## config.mk

```make
export PLATFORM = asap7
export DESIGN_NAME = echo_mixer_flat
export DESIGN_NICKNAME = d
export VERILOG_FILES = /design/src/rtl/echo_mixer_if.sv /design/src/rtl/echo_mixer.sv /design/src/flat_wrapper.sv
export SDC_FILE = /design/constraint.sdc
export NUM_CORES = 1
export LEC_CHECK = 0
export BUFFER_PORTS_ARGS = -buffer_cell BUFx2_ASAP7_75t_R
export CAP_MARGIN = 15
export CORE_ASPECT_RATIO = 0.9
export CORE_UTILIZATION = 30
export CORNER = BC
export DETAILED_ROUTE_END_ITERATION = 10
export GPL_ROUTABILITY_DRIVEN = 1
export PLACE_DENSITY = 0.47
export SYNTH_ARGS = -nofsm -noshare
export SYNTH_HDL_FRONTEND = slang
export SYNTH_SLANG_ARGS = --single-unit
```

## constraint.sdc

```tcl
# times in ps, capacitances in fF
create_clock -name clock -period 355 [get_ports clock]
set_input_delay 35.5 -clock clock [delete_from_list [all_inputs] [get_ports clock]]
set_output_delay 35.5 -clock clock [all_outputs]
set_load 3 [all_outputs]
```

## src/rtl/echo_mixer_if.sv

```systemverilog
// Sample and control bundle between the delay-line front end and echo_mixer.
// The master side drives samples and controls; the slave (the mixer) returns the mixed output.
interface echo_mixer_if #(
  parameter int WIDTH = 8
);
  logic [WIDTH-1:0] dry;
  logic [WIDTH-1:0] wet;
  logic             enable;
  logic [1:0]       mode;
  logic [1:0]       wet_shift;
  logic             clear_ovf;
  logic [WIDTH-1:0] out;
  logic             valid;
  logic             overflow;
  logic [WIDTH-1:0] peak;

  modport master (
    output dry, wet, enable, mode, wet_shift, clear_ovf,
    input  out, valid, overflow, peak
  );

  modport slave (
    input  dry, wet, enable, mode, wet_shift, clear_ovf,
    output out, valid, overflow, peak
  );
endinterface

```

## src/rtl/echo_mixer.sv

```systemverilog
// Dry/wet echo mixer. The output stays invalid until the delay line has flushed its reset contents.
// Define ECHO_MIXER_PEAK_EN to add a running-peak register on bus.peak; otherwise peak is tied to 0.
module echo_mixer #(
  parameter int WIDTH       = 8,
  parameter int FILL_CYCLES = 60
) (
  input logic         clock,
  input logic         reset_n,
  echo_mixer_if.slave bus
);
  typedef enum logic [1:0] {IDLE, FILL, RUN} state_t;

  localparam logic [7:0] LAST_FILL = 8'(FILL_CYCLES - 1);

  state_t           state;
  logic [7:0]       cnt;
  logic [WIDTH-1:0] out_q;
  logic             valid_q;
  logic             overflow_q;

  logic [WIDTH:0]   echo_sum;
  logic [WIDTH:0]   avg_sum;
  logic [WIDTH-1:0] mixed;
  logic             saturate;

  // NOTE: every signal assigned in always_comb gets a default first, so no path can infer a latch.
  always_comb begin
    echo_sum = {1'b0, bus.dry} + ({1'b0, bus.wet} >> bus.wet_shift);
    avg_sum  = {1'b0, bus.dry} + {1'b0, bus.wet} + (WIDTH + 1)'(1);
    saturate = 1'b0;
    mixed    = '0;
    case (bus.mode)
      2'b00: mixed = bus.dry;
      2'b01: mixed = bus.wet;
      2'b10: begin
        saturate = echo_sum[WIDTH];
        mixed    = echo_sum[WIDTH] ? '1 : echo_sum[WIDTH-1:0];
      end
      default: mixed = avg_sum[WIDTH:1];
    endcase
  end

  // NOTE: sequential state uses non-blocking assignments only, so every branch sees pre-edge values.
  always_ff @(posedge clock or negedge reset_n) begin
    if (!reset_n) begin
      state      <= IDLE;
      cnt        <= '0;
      out_q      <= '0;
      valid_q    <= 1'b0;
      overflow_q <= 1'b0;
    end else begin
      case (state)
        IDLE: begin
          out_q   <= '0;
          valid_q <= 1'b0;
          if (bus.enable) begin
            state <= FILL;
            cnt   <= '0;
          end
        end
        FILL: begin
          // wet still carries post-reset contents, so only dry is passed through
          out_q   <= bus.dry;
          valid_q <= 1'b0;
          if (!bus.enable)            state <= IDLE;
          else if (cnt == LAST_FILL)  state <= RUN;
          else                        cnt   <= cnt + 8'd1;
        end
        RUN: begin
          out_q   <= mixed;
          valid_q <= 1'b1;
          if (!bus.enable) state <= IDLE;
        end
        default: begin
          state   <= IDLE;
          out_q   <= '0;
          valid_q <= 1'b0;
        end
      endcase

      // a saturation event on the same edge as a clear keeps the flag set
      if (state == RUN && saturate) overflow_q <= 1'b1;
      else if (bus.clear_ovf)       overflow_q <= 1'b0;
    end
  end

  assign bus.out      = out_q;
  assign bus.valid    = valid_q;
  assign bus.overflow = overflow_q;

`ifdef ECHO_MIXER_PEAK_EN
  logic [WIDTH-1:0] peak_q;

  always_ff @(posedge clock or negedge reset_n) begin
    if (!reset_n) begin
      peak_q <= '0;
    end else if (bus.clear_ovf) begin
      peak_q <= (state == RUN) ? mixed : '0;
    end else if (state == RUN && mixed > peak_q) begin
      peak_q <= mixed;
    end
  end

  assign bus.peak = peak_q;
`else
  assign bus.peak = '0;
`endif
endmodule

```

## src/flat_wrapper.sv

```systemverilog
// flat-port wrapper written by rule: the top's interface ports become plain ports
module echo_mixer_flat 
#(
  parameter int WIDTH       = 8,
  parameter int FILL_CYCLES = 60
)
  (clock, reset_n, bus_dry, bus_wet, bus_enable, bus_mode, bus_wet_shift, bus_clear_ovf, bus_out, bus_valid, bus_overflow, bus_peak);
  echo_mixer_if #(.WIDTH(WIDTH)) bus_i ();
  input logic clock;
  input logic reset_n;
  input wire logic [$bits(bus_i.dry)-1:0] bus_dry;
  input wire logic [$bits(bus_i.wet)-1:0] bus_wet;
  input wire logic [$bits(bus_i.enable)-1:0] bus_enable;
  input wire logic [$bits(bus_i.mode)-1:0] bus_mode;
  input wire logic [$bits(bus_i.wet_shift)-1:0] bus_wet_shift;
  input wire logic [$bits(bus_i.clear_ovf)-1:0] bus_clear_ovf;
  output wire logic [$bits(bus_i.out)-1:0] bus_out;
  output wire logic [$bits(bus_i.valid)-1:0] bus_valid;
  output wire logic [$bits(bus_i.overflow)-1:0] bus_overflow;
  output wire logic [$bits(bus_i.peak)-1:0] bus_peak;
  assign bus_i.dry = bus_dry;
  assign bus_i.wet = bus_wet;
  assign bus_i.enable = bus_enable;
  assign bus_i.mode = bus_mode;
  assign bus_i.wet_shift = bus_wet_shift;
  assign bus_i.clear_ovf = bus_clear_ovf;
  assign bus_out = bus_i.out;
  assign bus_valid = bus_i.valid;
  assign bus_overflow = bus_i.overflow;
  assign bus_peak = bus_i.peak;
  echo_mixer #(.WIDTH(WIDTH), .FILL_CYCLES(FILL_CYCLES)) u_core (.clock(clock), .reset_n(reset_n), .bus(bus_i));
endmodule
```

==> summary.txt, run 1 <==
Storage cell area - 7.58 sq um
Mapped Area - 32.0 sq um
Multi-input gate area - 20.8 sq um
Avg Cell Area, Syn - 0.117 sq um
post-CTS setup buffers - 0
min Tclk post-route - 279 ps
TNS Setup - 0 ps
GRT M4 Usage - 1.60%
Nets - 349
Clock power frac - 21.0%
standard-cell row count - 36
Final Setup Violations - 0
HPWL after DPL - 567 microns
Critical Path Sink - u_core.bus.out[7]
CTS root buf - BUFx4
worst-skew pair later-pin latency - 40 ps
top post-synthesis cells by area - DFFASRHQNx1 24%, AO21x1 5.7%, INVx1 5.7%
core area - 106 sq um
TritonCTS clock tree - done
Post-Route WL - 671 microns
switch share - 40.1%
vias in the first global route - 2288
M3 Resource Use GR - 10.4%
Buffers on Ports - 33
GRT M2 Usage - 14.1%
Final Hold Vio Count - 0
Ports - 42
CTS H-tree depth - 1
via count - 2416
total track usage - 5.55%
DR iter-0 viols - 55
Arrival @ worst endpoint - 315 ps
sequential fraction of the synthesis area - 23.7%
share of cells above drive strength 1 - 38.6%
Synth-to-Final Area Change - 14.5%
first-pass iteration count of the detailed router - 4
combinational group share of total power - 53.0%
Initial Util - 30.4%
Die ar. - 152 sq um
fin crit share - 78.6%
P_int - 0.000142 W
Power Dens Cells - 6480 nW/um^2
sequential share of power - 26.0%
f_max - 3580 MHz
grt ovf - 0
NetSw - 0.0000952 W
Max Cap Viol - 0
gpl congestion - 0.526
dpl cells - 387
post-synth top area share - 23.7%
Primary FF master, synth - DFFASRHQNx1
CP Capture Type - register
clock skew - 2.51 ps
fillcell total - 561
Synth Warn # - 1
RSZ-0062 raised after global routing - no
largest net degree at the start of global routing - 21
Final Max Tran Viols - 0
cts hold-fix bufs - 0
#FFs+latches synth - 20
clock sinks - 20
first-pass GRT wire length - 1.10 mm
CP Class - input pin to register
worst rel slew slack - 79.7%
Ant. Diodes - 0
most frequent cells after synthesis - 42 x INVx1, 21 x AO21x1, 20 x DFFASRHQNx1, 18 x NAND2x1
wire length per cell - 1.72 microns
Num CTS Buffers - 3
critical path peak fanout - 6
most common cell in the netlist - INVx1
Startpoint Class - input pin
crit path launch - bus_dry[0]
die height - 11.8 microns
die span in x - 12.9 microns
post-synth cell types - 41
Post-Syn Instances - 273
worst flop-to-flop path startpoint - u_core.cnt[4]
worst min-delay path class - input pin to asynchronous set/reset pin
ys async rst share - 100%
Reg clk slew, reported paths - 18 ps
status - finished clean
Clock Path Buffers - 2
leakage power - 20.3 nW
Vias/cell - 6.18
GR peak layer - M2
R2R setup slack - 87 ps
Worst-Margin Slew - 64.9 ps
reg2reg path depth - 8
Finished Layout Cells - 391
Final ANT Viol Nets - 0
FF-to-FF End - u_core.cnt[6]
cts repair resizes - 0
number of remaining DRC errors - 0
Critical Path RT - 391 ps
Max VDD drop - 1820 uV
Synth area leader - DFFASRHQNx1
-- cell families (layout without fill, tap and decap cells) --
family          count (synthesis)  after routing  share of synthesized area [%]
compound gates                 74             74                           26.9
buf+inv                        63             83                           11.0
xor+xnor                       12             12                           6.01
fa+ha+maj                      11             11                           5.64
flops                          20             20                           23.7
simple gates                   91             91                           26.6
other cells                     2             28                          0.273
-- sequential cells by signal, summed over array words and instances (netlist names) --
| register | flops |
|---|---|
| u_core.bus.overflow | 1 |
| u_core.cnt | 8 |
| u_core.bus.out | 8 |
| u_core.bus.valid | 1 |
| u_core.state | 2 |
-- routing by layer --
layer / vias to the layer above / routed length, microns
M7: - / 0
M6: 0 / 0
M5: 0 / 15
M4: 17 / 49
M3: 97 / 304
M2: 1314 / 301
M1: 988 / -
-- layout by cell type (no fill, tap or decap), drive strengths merged --
master,synthesis,final
NAND2,19,19
NAND3,2,2
OA31,1,1
AND4,2,2
AO222,5,5
AO21,21,21
TIELO,1,8
OA211,13,13
AND3,12,12
TIEHI,1,20
AOI22,1,1
AO221,3,3
AO32,2,2
OA21,14,14
OR5,2,2
NOR3,1,1
FA,5,5
BUF,19,38
NOR2,7,7
MAJ,6,6
OA222,1,1
AOI21,5,5
OAI22,2,2
AND2,16,16
AO22,2,2
OR2,9,9
OR3,14,14
XNOR2,9,9
XOR2,3,3
AO211,1,1
OR4,7,7
INV,44,45
OAI21,3,3
DFFASRHQN,20,20
-- worst max-delay path, stage by stage --
cell	delay [ps]
BUFx2	17
OR2x2	21
MAJx2	20
MAJx2	21
MAJx2	20
MAJx2	21
FAx1	24
INVx1	12
MAJx2	21
OR3x1	19
AO32x1	25
OR5x1	31
OA211x2	26
-- how the worst min path moves through the flow --
stage | slack (ps) | endpoint | cells after the start | from
after floorplan | 19 | u_core.bus.out[0] | 0 | reset_n
after global placement | 40 | u_core.cnt[2] | 1 | u_core.cnt[2]
after detailed placement | 40 | u_core.cnt[2] | 1 | u_core.cnt[2]
after CTS | 3 | u_core.bus.out[2] | 1 | reset_n
after global routing | 3 | u_core.bus.out[0] | 1 | reset_n
final | 2 | u_core.bus.out[2] | 1 | reset_n
-- cell type report --
class | instances | area share [%]
Tap cell | 72 | 5.73
Sequential cell | 20 | 20.7
Tie cell | 28 | 3.34
Clock inverter | 1 | 0.199
Timing Repair Buffer | 35 | 7.04
Inverter | 44 | 5.33
Clock buffer | 3 | 0.835
Multi-Input combinational cell | 188 | 56.9
-- power by group through the flow --
stage	registers, W	clock network [W]	logic, W
2_1_floorplan	0.0000627	0	0.000110
3_3_place_gp	0.0000634	0	0.000126
3_5_place_dp	0.0000633	0	0.000127
4_1_cts	0.0000618	0.0000516	0.000127
5_1_grt	0.0000620	0.0000537	0.000133
6_report	0.0000618	0.0000500	0.000126
-- metrics by stage --
stage | hold slack (ps) | power [W] | instance area (sq um) | utilization, % | setup WS, ps
finish | 1.82 | 0.000238 | 36.7 | 34.8 | 76.0
global route | 3.07 | 0.000249 | 36.7 | 34.8 | 69.6
CTS | 3.25 | 0.000240 | 36.7 | 34.8 | 76.2
detailed placement | 40.4 | 0.000190 | 36.3 | 34.4 | 34.5
global placement | 39.9 | 0.000190 | 36.3 | 34.4 | 35.7
floorplan | 18.6 | 0.000172 | 33.2 | - | 59.0
No activity file was read; power rests on OpenSTA's default activity.
==> run 2, diff against run 1 <==
clock period = 260 ps   (was 355 ps; I/O delays follow)
==> run 2 against run 1 <==
Combinational power increased by 51%. Clock power increased by 63%. Sequential power increased by 36%. Wire length increased by 2.2%. Global-route usage increased by 0.051 points. Utilization increased by 2.8 points.
==> summary.txt, run 2 (synthesis results as in run 1) <==
Reg clk slew, reported paths - 18 ps (about the same)
status - finished clean
f_max - 3970 MHz
first-pass GRT wire length - 1.12 mm (+2.1%)
Ant. Diodes - 0 (unchanged)
standard-cell row count - 36 (unchanged)
Post-Route WL - 686 microns (+2.2%)
core area - 106 sq um (unchanged)
Storage cell area - 7.58 sq um (unchanged)
final core occ - 37.5% (+2.8 points)
Final Setup Violations - 0 (unchanged)
Final Max Tran Viols - 0 (unchanged)
Ports - 42 (unchanged)
WL M3 - 317 microns (+4.3%)
M2 Wirelength - 290 microns (-3.7%)
clock sinks - 20 (unchanged)
largest net degree at the start of global routing - 21 (unchanged)
Nets - 380 (+8.9%)
Buffers on Ports - 33 (unchanged)
first-pass iteration count of the detailed router - 3 (-1)
commonest non-fill, non-tap cell in the layout - INVx1
worst rel slew slack - 79.4% (-0.31 points)
HPWL after DPL - 584 microns (+3.0%)
Arrival @ worst endpoint - 287 ps (-28 ps)
clock skew - 1.87 ps (-0.634 ps)
vias in the first global route - 2415 (+5.6%)
Clock Path Buffers - 2 (unchanged)
critical path peak fanout - 9 (+3)
RSZ-0062 raised after global routing - no
TritonCTS clock tree - done
CTS H-tree depth - 1 (unchanged)
CP Class - input pin to register
Max Cap Viol - 0 (unchanged)
fillcell total - 564 (+0.53%)
Num CTS Buffers - 3 (unchanged)
CTS root buf - BUFx4
Synth-to-Final Area Change - 23.6%
CP Capture Type - register
gpl congestion - 0.530 (+0.82%)
Die ar. - 152 sq um (unchanged)
grt ovf - 0 (unchanged)
Final Hold Vio Count - 0 (unchanged)
Max VDD drop - 2730 uV (+49%)
Final ANT Viol Nets - 0 (unchanged)
die height - 11.8 microns (unchanged)
Tot Pwr - 0.000356 W (+50%)
worst min-delay path class - input pin to register
Worst-Margin Slew - 65.9 ps (+0.991 ps)
worst-skew pair later-pin latency - 39 ps (about the same)
fin crit share - 96.9%
most frequent cells in the layout - 41 x INVx1, 35 x BUFx2, 31 x BUFx3
number of remaining DRC errors - 0 (unchanged)
leakage power - 22.7 nW (+12%)
wire length per cell - 1.63 microns (-5.3%)
Power Dens Cells - 8980 nW/um^2 (+39%)
Vias/cell - 6.14 (-0.63%)
Startpoint Class - input pin
share of cells above drive strength 1 - 45.1% (+6.6 points)
via count - 2591 (+7.2%)
cts repair resizes - 0 (unchanged)
DR iter-0 viols - 93 (+69%)
die span in x - 12.9 microns (unchanged)
Multi-input gate area - 21.0 sq um (+0.63%)
Critical Path RT - 295 ps (-95 ps)
min Tclk post-route - 252 ps
M4 Wirelength - 64 microns (+31%)
total track usage - 5.60% (+0.051 points)
Initial Util - 30.4% (unchanged)
-- run 2: changes by cell type in the layout (fill, tap and decap cells not counted) --
cell     before  now
INVx2         2    3
BUFx3         2   31
INVx1        42   41
AO21x2        0    1
BUFx8         0    1
NAND2x2       1    3
INVx3         1    0
BUFx2        33   35
AO21x1       21   20
NAND2x1      18   16
-- run 2: final timing paths --
path	startpoint	endpoint	slack, ps	depth (start not counted)
min reg2reg	u_core.cnt[2]	u_core.cnt[2]	40	1
max reg2reg	u_core.cnt[5]	u_core.cnt[6]	12	8
max in group asynchronous	reset_n	u_core.bus.out[6]	241	2
min	bus_clear_ovf	u_core.bus.overflow	0.9	3
min in group asynchronous	reset_n	u_core.cnt[5]	4	2
max	bus_wet_shift[1]	u_core.bus.out[6]	8	12
-- run 2: cell type report --
cell class | instances | share of cell area (%)
multi-input cells | 188 | 53.0
flip-flops and latches | 20 | 19.1
repair buffers | 66 | 13.3
well taps | 72 | 5.30
inverters | 44 | 4.97
tie cells | 28 | 3.09
clock buffers | 4 | 1.22
-- run 2: worst max-delay path, cell delays in order --
cell and delay, ps:
BUFx2 22, NAND2x2 11, OA21x2 18, AO21x2 18, NOR2x1 11, FAx1 22, AO221x2 27, AOI21x1 8
OR4x1 26, OA211x2 39, OR4x1 27, AO222x2 29
-- run 2: per-stage QoR --
step	setup WS (ps)	instance area (sq um)	std cells	TNS (ps)	hold WS, ps
global placement	-29.5	39.0	416	-235	35.8
detailed placement	-32.5	39.0	416	-255	35.8
finish	8.07	39.6	422	0	0.869
floorplan	-12.8	33.5	299	-67.6	9.10
global route	0.955	39.6	422	0	0.424
CTS	8.62	39.6	422	0	1.08
-- run 2: repair_timing --
item                                    CTS  global route
setup buffers                             0             0
endpoints found under the setup margin    0             0
endpoints found under the hold margin    21             0
hold buffers                              2             0
-- run 2: power breakdown --
part / internal, W / switching, W
sequential: 0.0000805 / 0.00000342
clock: 0.0000450 / 0.0000366
combinational: 0.0000977 / 0.0000925
-- run 2: layer usage --
metal  up-vias  GRT usage [%]  part of all wire (%)
M1        1050              -                     -
M2        1405           14.2                    42
M3         119           10.5                    46
M4          17           1.79                   9.3
M5           0          0.906                   2.0
M6           0              0                     0
M7           -              0                     0
==> run 3, diff against run 2 <==
CORE_UTILIZATION = 50   (was 30)
PLACE_DENSITY = 0.7   (was 0.47)
clock period = 252 ps   (was 260 ps; I/O delays follow)
==> run 3 against run 2 <==
Final cell count shrank 2.8%. Die area is 34% lower. Wire length is 8.2% lower. Sequential power rose by 2.5%. Utilization is 27 points higher. Sequential cell count stayed put.
==> summary.txt, run 3 (synthesis results as in run 1) <==
P_int - 0.000221 W (-0.94%)
hold endpoint - u_core.bus.overflow
core area - 61.0 sq um (-42%)
HPWL after DPL - 531 microns (-9.1%)
number of remaining DRC errors - 0 (unchanged)
Initial Util - 52.5% (+22 points)
Post-Route WL - 630 microns (-8.2%)
worst path bufs/invs - 2 (+1)
CP peak stage delay - 27 ps (-12 ps)
CP cell instances - BUFx2 > OR2x2 > MAJx2 > MAJx2 > MAJx2 > MAJx2 > FAx1 > INVx1 > MAJx2 > OR3x1 > AO32x1 > OR5x1 > OA211x2
CP Capture Type - register
RSZ-0062 raised after global routing - no
dpl cells - 400 (-3.8%)
grt ovf - 0 (unchanged)
final core occ - 64.8% (+27 points)
via count - 2642 (+2.0%)
Final Max Tran Viols - 0 (unchanged)
worst-skew pair later-pin latency - 35 ps (-4 ps)
clock skew - 3.09 ps (+1.22 ps)
Buffers on Ports - 33 (unchanged)
worst flop-to-flop path startpoint - u_core.cnt[3]
Clock power frac - 19.8% (-3.1 points)
Critical Path RT - 283 ps (-12 ps)
Reg clk slew, reported paths - 25 ps (+7 ps)
CTS root buf - BUFx2
worst min-delay path class - input pin to register
wire length per cell - 1.54 microns (-5.5%)
commonest non-fill, non-tap cell in the layout - INVx1
leakage power - 23.4 nW (+2.8%)
R2R setup slack - 8 ps (-4 ps)
reg2reg path depth - 8 (unchanged)
Hold Path Origin - bus_clear_ovf
Final Hold Vio Count - 0 (unchanged)
most used cell, CP - MAJx2
Die ar. - 100 sq um (-34%)
CTS H-tree depth - 1 (unchanged)
share of cells above drive strength 1 - 46.1% (+0.92 points)
Arrival @ worst endpoint - 280 ps (-8 ps)
total track usage - 7.82% (+2.2 points)
critical path peak fanout - 3 (-6)
worst rel slew slack - 79.5% (+0.088 points)
Slowest cell on crit path - OA211x2
Synth-to-Final Area Change - 23.4%
CP Class - input pin to register
Worst-Margin Slew - 65.6 ps (-0.283 ps)
Ports - 42 (unchanged)
delay-heaviest family, CP - adder cells
die span in x - 10.4 microns (-19%)
Ant. Diodes - 0 (unchanged)
standard-cell row count - 27 (-25%)
Final ANT Viol Nets - 0 (unchanged)
gpl congestion - 0.551 (+3.9%)
fin crit share - 98.4%
cts repair resizes - 0 (unchanged)
first-pass GRT wire length - 1.02 mm (-8.9%)
Finished Layout Cells - 410 (-2.8%)
DR iter-0 viols - 62 (-33%)
Power Dens Cells - 9040 nW/um^2 (+0.62%)
Vias/cell - 6.44 (+5.0%)
combinational group share of total power - 56.1% (+2.6 points)
Num CTS Buffers - 3 (unchanged)
clock sinks - 20 (unchanged)
Final Setup Violations - 0 (unchanged)
FF-to-FF End - u_core.cnt[6]
NetSw - 0.000136 W (+2.6%)
TritonCTS clock tree - done
Clock Path Buffers - 2 (unchanged)
Nets - 386 (+1.6%)
vias in the first global route - 2383 (-1.3%)
min Tclk post-route - 248 ps
die height - 9.59 microns (-19%)
largest net degree at the start of global routing - 21 (unchanged)
f_max - 4030 MHz
sequential share of power - 24.1% (+0.5 points)
first-pass iteration count of the detailed router - 4 (+1)
status - finished clean
Max Cap Viol - 0 (unchanged)
most frequent cells in the layout - 41 x INVx1, 38 x BUFx2, 37 x BUFx3
Max VDD drop - 2590 uV (-5.1%)
crit path launch - bus_wet[0]
switch share - 38.1% (+0.83 points)
Startpoint Class - input pin
worst hold path depth - 3 (unchanged)
run 3: timing repair:
item,in CTS,in global routing
hold buffers,1,1
setup buffers,0,4
setup endpoints to repair,0,7
endpoints found under the hold margin,20,1
run 3: worst max-delay path by stage:
stage | to | cells after the start
floorplan | u_core.bus.out[7] | 12
global route | u_core.bus.out[7] | 13
CTS | u_core.bus.out[6] | 12
global placement | u_core.bus.out[6] | 12
detailed placement | u_core.bus.out[6] | 12
finish | u_core.bus.out[7] | 13
run 3: power groups by stage:
stage          Combinational [W]  Sequential, W  Clock [W]
2_1_floorplan           0.000156      0.0000883          0
4_1_cts                 0.000196      0.0000865  0.0000712
3_5_place_dp            0.000195      0.0000890          0
6_report                0.000200      0.0000860  0.0000706
5_1_grt                 0.000208      0.0000864  0.0000752
3_3_place_gp            0.000194      0.0000889          0
run 3: layout make-up:
cell class / instances / area, sq um
fillers: 391 / 21.5
repair buffers: 72 / 5.79
multi-input cells: 188 / 21.0
inverters: 44 / 1.97
tie cells: 28 / 1.22
well taps: 54 / 1.57
clock buffers: 4 / 0.394
flip-flops and latches: 20 / 7.58
run 3: worst min-delay path, stage by stage:
cell and delay, ps:
BUFx2 10, INVx1 4, AO32x1 12
run 3: per-stage QoR:
step / hold WS [ps] / worst slack [ps] / power (W) / cell area (sq um) / TNS [ps]
floorplan: 8.30 / -20.0 / 0.000244 / 33.5 / -132
global placement: 34.4 / -32.7 / 0.000283 / 38.6 / -264
detailed placement: 34.8 / -35.7 / 0.000284 / 38.6 / -285
CTS: 1.78 / 1.45 / 0.000354 / 39.1 / 0
finish: 3.67 / 3.97 / 0.000357 / 39.5 / 0
global route: 2.02 / 0.422 / 0.000370 / 39.5 / 0
run 3: metal layers:
metal / vias up / GRT usage (%) / wire length [microns]
M6: 0 / 0 / 0
M7: - / 0 / 0
M5: 0 / 1.92 / 14
M1: 1062 / - / -
M4: 15 / 2.77 / 64
M2: 1431 / 18.0 / 248
M3: 134 / 15.3 / 303
